### config.mk
export PLATFORM = asap7
export DESIGN_NAME = stopwatch_bcd
export DESIGN_NICKNAME = d
export VERILOG_FILES = /design/src/rtl/stopwatch_pkg.sv /design/src/rtl/bcd_digit.sv /design/src/rtl/stopwatch_bcd.sv
export SDC_FILE = /design/constraint.sdc
export NUM_CORES = 1
export LEC_CHECK = 0
export BUFFER_PORTS_ARGS = -buffer_cell BUFx2_ASAP7_75t_R
export CORE_MARGIN = 1
export CORE_UTILIZATION = 35
export CORNER = BC
export CTS_CLUSTER_SIZE = 14
export DETAILED_ROUTE_END_ITERATION = 10
export REMOVE_ABC_BUFFERS = 1
export SLEW_MARGIN = 20
export SYNTH_ARGS = -nofsm -noshare
export SYNTH_HDL_FRONTEND = slang
export SYNTH_SLANG_ARGS = --single-unit
### constraint.sdc
# times in ps, capacitances in fF
create_clock -name clk -period 440 [get_ports clk]
set_input_delay 44 -clock clk [delete_from_list [all_inputs] [get_ports clk]]
set_output_delay 44 -clock clk [all_outputs]
set_load 0.5 [all_outputs]
### src/rtl/stopwatch_pkg.sv
// Shared types and digit limits for the BCD stopwatch.
package stopwatch_pkg;

  typedef enum logic [1:0] {
    IDLE  = 2'd0,
    RUN   = 2'd1,
    PAUSE = 2'd2
  } sw_state_t;

  localparam logic [3:0] LIM_9 = 4'd9;
  localparam logic [3:0] LIM_5 = 4'd5;

endpackage

### src/rtl/bcd_digit.sv
// One BCD digit counting 0..MAX; carry is combinational so a whole chain
// resolves on the same edge as the incoming tick.
module bcd_digit
  import stopwatch_pkg::*;
#(
  parameter logic [3:0] MAX = LIM_9
) (
  input  logic       clk,
  input  logic       rst_n,
  input  logic       clr,
  input  logic       inc,
  output logic [3:0] q,
  output logic       carry
);

  assign carry = inc && (q == MAX);

  // The >= compare also pulls an out-of-range value back to 0 on the next increment.
  always_ff @(posedge clk or negedge rst_n) begin
    if (!rst_n) begin
      q <= 4'd0;
    end else if (clr) begin
      q <= 4'd0;
    end else if (inc) begin
      q <= (q >= MAX) ? 4'd0 : q + 4'd1;
    end
  end

endmodule

### src/rtl/stopwatch_bcd.sv
// Stopwatch core: button synchronisers, start/stop/clear FSM, tick divider
// and a six-digit BCD chain (mm:ss.cc) with a sticky overflow flag.
module stopwatch_bcd
  import stopwatch_pkg::*;
#(
  parameter int CLK_HZ  = 50_000_000,
  parameter int TICK_HZ = 100
) (
  input  logic       clk,
  input  logic       rst_n,
  input  logic       btn_ss,
  input  logic       btn_clr,
  output logic [3:0] cs_lo,
  output logic [3:0] cs_hi,
  output logic [3:0] s_lo,
  output logic [3:0] s_hi,
  output logic [3:0] m_lo,
  output logic [3:0] m_hi,
  output logic       running,
  output logic       ovf
);

  localparam int DIV = CLK_HZ / TICK_HZ;
  localparam int DW = $clog2(DIV);
  localparam logic [DW-1:0] DIV_LAST = DW'(DIV - 1);

  logic [1:0] ss_sync, clr_sync;
  logic       ss_prev, clr_prev;
  logic       ss_edge, clr_edge;

  always_ff @(posedge clk or negedge rst_n) begin
    if (!rst_n) begin
      ss_sync  <= 2'b00;
      clr_sync <= 2'b00;
      ss_prev  <= 1'b0;
      clr_prev <= 1'b0;
    end else begin
      ss_sync  <= {ss_sync[0], btn_ss};
      clr_sync <= {clr_sync[0], btn_clr};
      ss_prev  <= ss_sync[1];
      clr_prev <= clr_sync[1];
    end
  end

  assign ss_edge  = ss_sync[1] & ~ss_prev;
  assign clr_edge = clr_sync[1] & ~clr_prev;

  sw_state_t state, state_nxt;

  always_comb begin
    state_nxt = state;
    if (clr_edge) begin
      state_nxt = IDLE;
    end else if (ss_edge) begin
      case (state)
        IDLE:    state_nxt = RUN;
        RUN:     state_nxt = PAUSE;
        PAUSE:   state_nxt = RUN;
        default: state_nxt = IDLE;
      endcase
    end
  end

  always_ff @(posedge clk or negedge rst_n) begin
    if (!rst_n) begin
      state   <= IDLE;
      running <= 1'b0;
    end else begin
      state   <= state_nxt;
      running <= (state_nxt == RUN);
    end
  end

  // Divider keeps its phase across PAUSE so sub-tick time is not lost.
  logic [DW-1:0] div;
  logic          tick;

  assign tick = (state == RUN) && (div == DIV_LAST);

  always_ff @(posedge clk or negedge rst_n) begin
    if (!rst_n) begin
      div <= '0;
    end else if (clr_edge) begin
      div <= '0;
    end else if (state == RUN) begin
      div <= tick ? '0 : div + DW'(1);
    end
  end

  logic c_cs_lo, c_cs_hi, c_s_lo, c_s_hi, c_m_lo, c_m_hi;

  bcd_digit #(.MAX(LIM_9)) u_cs_lo (.clk(clk), .rst_n(rst_n), .clr(clr_edge),
                                    .inc(tick),    .q(cs_lo), .carry(c_cs_lo));
  bcd_digit #(.MAX(LIM_9)) u_cs_hi (.clk(clk), .rst_n(rst_n), .clr(clr_edge),
                                    .inc(c_cs_lo), .q(cs_hi), .carry(c_cs_hi));
  bcd_digit #(.MAX(LIM_9)) u_s_lo  (.clk(clk), .rst_n(rst_n), .clr(clr_edge),
                                    .inc(c_cs_hi), .q(s_lo),  .carry(c_s_lo));
  bcd_digit #(.MAX(LIM_5)) u_s_hi  (.clk(clk), .rst_n(rst_n), .clr(clr_edge),
                                    .inc(c_s_lo),  .q(s_hi),  .carry(c_s_hi));
  bcd_digit #(.MAX(LIM_9)) u_m_lo  (.clk(clk), .rst_n(rst_n), .clr(clr_edge),
                                    .inc(c_s_hi),  .q(m_lo),  .carry(c_m_lo));
  bcd_digit #(.MAX(LIM_5)) u_m_hi  (.clk(clk), .rst_n(rst_n), .clr(clr_edge),
                                    .inc(c_m_lo),  .q(m_hi),  .carry(c_m_hi));

  always_ff @(posedge clk or negedge rst_n) begin
    if (!rst_n) begin
      ovf <= 1'b0;
    end else if (clr_edge) begin
      ovf <= 1'b0;
    end else if (c_m_hi) begin
      ovf <= 1'b1;
    end
  end

endmodule

### After elaboration in Yosys (flattened, before gate mapping)

Cells that the tools add are included.

| storage, ports and cells | value |
|---|---|
| logic and storage cells | 84 |
| register bits | 53 |
| input bits | 4 |

| cells by class | value |
|---|---|
| order comparisons | 6 |
| add/subtract/negate cells | 7 |
| equal/unequal tests | 10 |
| bitwise operators | 4 |
| multiplexer cells | 26 |
| reductions and logical operators | 17 |

Operators with widths:

| kind | number |
|---|---|
| two-way mux 4 bit | 18 |
| two-way mux 19 bit | 3 |
| adder 4 x 1 -> 4 bit (second input constant) | 6 |
| adder 19 x 1 -> 19 bit (second input constant) | 1 |
| equality test 19 bit (second input constant) | 1 |
| equality test 4 bit (second input constant) | 4 |
| >= comparator 4 bit (second input constant) | 4 |
| nonzero test 2 bit | 8 |
| equality test 4 x 3 -> 1 bit (second input constant) | 2 |
| >= comparator 4 x 3 -> 1 bit (second input constant) | 2 |
| logical AND 1 bit | 7 |
| equality test 2 x 1 -> 1 bit (second input constant) | 2 |
| two-way mux 2 bit | 2 |
| one-hot mux 2 bit (2 select lines) | 1 |
| bitwise AND 1 bit | 2 |
| equality test 2 bit (second input constant) | 1 |
| zero test 2 bit | 1 |
| two-way mux 1 bit | 2 |
| inverter 1 bit | 2 |
| OR reduction 2 bit | 1 |

### Depth between registers and ports, before layout

| depth | value |
|---|---|
| word-level depth | 10 |
| mapped depth | 7 |
| gate-level depth less buffers | 5 |

### Modules after synthesis

Synthesis repeated with hierarchy kept, for this count alone.

| unflattened totals | value |
|---|---|
| cell total of the unflattened synthesis | 303 |
| area, all modules | 43.711 um2 |

By module, submodules not included:

| module | cells an instance | sequential area each (um2) | times used | area each (um2) |
|---|---|---|---|---|
| stopwatch_bcd | 137 | 10.993 | 1 | 21.520 |
| bcd_digit (u_cs_hi ...) | 30 | 1.516 | 4 | 4.097 |
| bcd_digit (u_m_hi ...) | 23 | 1.137 | 2 | 2.901 |

### Worst setup path before layout

No wires, ideal clock.

| path | value |
|---|---|
| kind | reg-to-reg |
| from | register div[1] |
| to | register u_m_lo.q[0] |
| period minus slack after synthesis | 248.0 ps |
| required time | 434.8 ps |
| cell stages (with the launch flop) | 7 |
| arrival time | 242.8 ps |
| path buffers | 1 |
| setup slack | 192.0 ps |
| path through | DFFASRHQNx1 OR5x1 OR5x1 OR5x1 BUFx6f OA211x2 AO21x2 |

| between the ends | value |
|---|---|
| longest elaborated chain between the ends | 7 |

Ends and longest elaborated chain:

| item | RTL line | text |
|---|---|---|
| start, declared | stopwatch_bcd.sv:75 | `logic [DW-1:0] div;` |
| start signal, assigned | stopwatch_bcd.sv:86 | `div <= tick ? '0 : div + DW'(1);` |
| equality test 19 bit | stopwatch_bcd.sv:78 | `assign tick = (state == RUN) && (div == DIV_LAST);` |
| logical AND 1 bit | stopwatch_bcd.sv:78 |  |
| logical AND 1 bit (4 in series) | bcd_digit.sv:16 | `assign carry = inc && (q == MAX);` |
| nonzero test 2 bit (no source line) | - |  |
| end signal, assigned | bcd_digit.sv:25 | `q <= (q >= MAX) ? 4'd0 : q + 4'd1;` |
| end, declared | bcd_digit.sv:12 | `output logic [3:0] q,` |

No other way between the ends.
A chain may end at the register's enable or synchronous reset.

### Worst setup path in the final report

| path | value |
|---|---|
| from | register div[0] |
| to | register u_m_lo.q[2] |

Same word-level chain as after synthesis.

==> results.cfg <==
[sta]
rsz0062_at_grt = no
hold_viol = 0
worst_pin_slew_ps = 177
fin_crit_sh = 0.663
fin_tns_setup_ps = 0
finClkSkew_ps = 3.61
min_period_ps = 292
max_slew_margin = 0.446
max_freq_mhz = 3430
finalMaxSlewViolations = 0
final.hold.worst_slack_ps = 8.18
finalSetupViolCount = 0

[setup_path]
crit_chain = OR5x1, OR5x1, OR5x1, OR4x1, OA211x2
crit_buf_inv = 0
critPathArrivalTime_ps = 332
crit_fanout = 14
crit_path_frequent_cell = OR5x1
critPathMaxStageDelay_ps = 68
start_kind = flop
required_ps = 480
crit_family = simple AND/OR/NAND/NOR gates
worstSetupEndpointType = flop
crit_type = flop to flop
cpMaxStageDelayCell = OR5x1

[finish]
area_growth_pct = 13.0
fin_nets = 401
seqCellArea_um2 = 19.3
final_cell_mix = 51 x DFFASRHQNx1, 51 x TIEHIx1, 46 x INVx1
drive_gt1_frac = 0.277
instances_no_fill = 479
multi_input_area_um2 = 21.6
n_antenna_cell = 0
fillers = 641

[die]
die_w_um = 13.3
coreArea_um2 = 124
io_pins = 30
dieArea_um2 = 177
die_h_um = 13.3
start_util = 0.360
rows = 41

[global_route]
grt_usage = 0.0571
grt_overflow = 0
grt_pass1_vias = 2977
grt_max_degree = 52
grt_pass1_wl_mm = 1.36

[placed_design]
place_inst = 470
dp_hpwl_um = 596
io_buffers = 27
place.gp.congestion = 0.562

[synth]
avgSynthCellArea_um2 = 0.136
netlist_area_um2 = 44.7
ys.flop_type = DFFASRHQNx1
syn_inst = 330
ys_types = 30
synth-seq-area-share = 0.432
ys_ff_latch = 51
yosysWarnings = 1
synthArstFlopShare = 1.00

[detailed_routing]
ant_nets = 0
dr.pass1.iters = 2
drtIter0Drc = 116
wire_per_inst_um = 1.74
vias = 3322
drc = 0
vias_per_cell = 6.94
finalWirelength_um = 832

[clock_tree]
htreeDepth = 2
cts_tree = done
insertion_delay_ps = 45
cts_resized = 0
cts.root.buffer_cell = BUFx4
clock_path_buffers = 2
cts_sinks = 51
cts_buffers = 5
path_clk_slew_ps = 21

[job]
maxCapViolations = 0

[hold_path]
hp-class = input port to flop

[pwr]
p_per_area_mw_per_mm2 = 5000
p_leak_nw = 23.8
irDropWorstVdd_v = 0.00218

[outcome]
status = finished, final reports clean
## state kept, by name, summed over array words and instances (netlist names)
| register | flops |
|---|---|
| div | 19 |
| u_cs_hi.q | 4 |
| ovf | 1 |
| clr_sync | 2 |
| u_s_hi.q | 3 |
| u_m_hi.q | 3 |
| state | 2 |
| clr_prev | 1 |
| ss_prev | 1 |
| u_cs_lo.q | 4 |
| u_s_lo.q | 4 |
| running | 1 |
| u_m_lo.q | 4 |
| ss_sync | 2 |
## repair_timing
item / 4_1_cts / 5_1_grt
endpoints found under the setup margin: 0 / 0
setup buffers: 0 / 0
endpoints found under the hold margin: 2 / 0
hold buffers: 2 / 0
## final cells by class
type,count,area share
Clock inverter,2,0.00317
Tie cell,53,0.0458
Inverter,46,0.0398
Clock buffer,5,0.0101
Tap cell,82,0.0473
Sequential cell,51,0.382
Timing Repair Buffer,30,0.0435
Multi-Input combinational cell,210,0.428
## where the power goes
group | internal, W | switching (W) | leakage [nW]
Combinational | 0.0000176 | 0.0000260 | 18.0
Clock | 0.0000303 | 0.0000573 | 0.495
Sequential | 0.000112 | 0.00000936 | 5.23
## metrics by stage
step           instance area (um^2)  utilization  setup slack (ps)  total power (W)
2_1_floorplan                  45.3            -               170         0.000158
3_3_place_gp                   49.7        0.400               157         0.000168
3_5_place_dp                   49.7        0.400               154         0.000168
4_1_cts                        50.6        0.407               150         0.000255
5_1_grt                        50.6        0.407               144         0.000263
6_report                       50.6        0.407               148         0.000253
## synth_stat cells (8+ instances only)
master       count  area (um^2)
OR3x1           15         1.31
INVx1           46         2.01
OA211x2         13         1.52
AND5x1          10         1.17
AOI21x1         11         1.28
OR4x1            8        0.816
OA21x2          21         2.14
NAND2x1         13         1.14
DFFASRHQNx1     51         19.3
AND4x1          12         1.22
AND2x2          17         1.49
AND3x1          18         1.57
NOR2x1          18         1.57
OR5x1           10         1.17
OR2x2           10        0.875
BUFx2           19         1.39
AO21x1           9        0.787
## path summary, 6_finish.rpt
check | startpoint | end | slack, ps | depth (start not counted)
max | div[0]$_DFFE_PN0P_ | u_m_lo.q[2]$_DFFE_PN0P_ | 148 | 5
min | btn_ss | ss_sync[0]$_DFF_PN0_ | 8 | 2
max reg2reg | div[0]$_DFFE_PN0P_ | u_m_lo.q[2]$_DFFE_PN0P_ | 148 | 5
min reg2reg | ss_sync[0]$_DFF_PN0_ | ss_sync[1]$_DFF_PN0_ | 32 | 1
max in group asynchronous | rst_n | u_cs_lo.q[1]$_DFFE_PN0P_ | 377 | 1
min in group asynchronous | rst_n | running$_DFF_PN0_ | 27 | 1
## cell families after synthesis
logic type	synth area share
AND/OR/NAND/NOR	0.279
AO/OA/AOI/OAI	0.186
buffers and inverters	0.0824
flip-flops	0.432
XOR/XNOR	0.0179
other	0.00196
## worst register-to-register path, stage by stage, from the launching register on
cell and delay, ps:
DFFASRHQNx1 61, OR5x1 49, OR5x1 43, OR5x1 68
OR4x1 41, OA211x2 26
## layer usage
layer / part of all wire / vias to the layer above / GRT usage / routed length (um)
M1: - / 1239 / - / -
M7: 0 / - / 0 / 0
M6: 0 / 0 / 0 / 0
M5: 0.016 / 0 / 0.0102 / 13
M4: 0.073 / 23 / 0.0179 / 61
M2: 0.41 / 1899 / 0.138 / 344
M3: 0.50 / 161 / 0.113 / 413
Power figures use the tool's default switching activity.
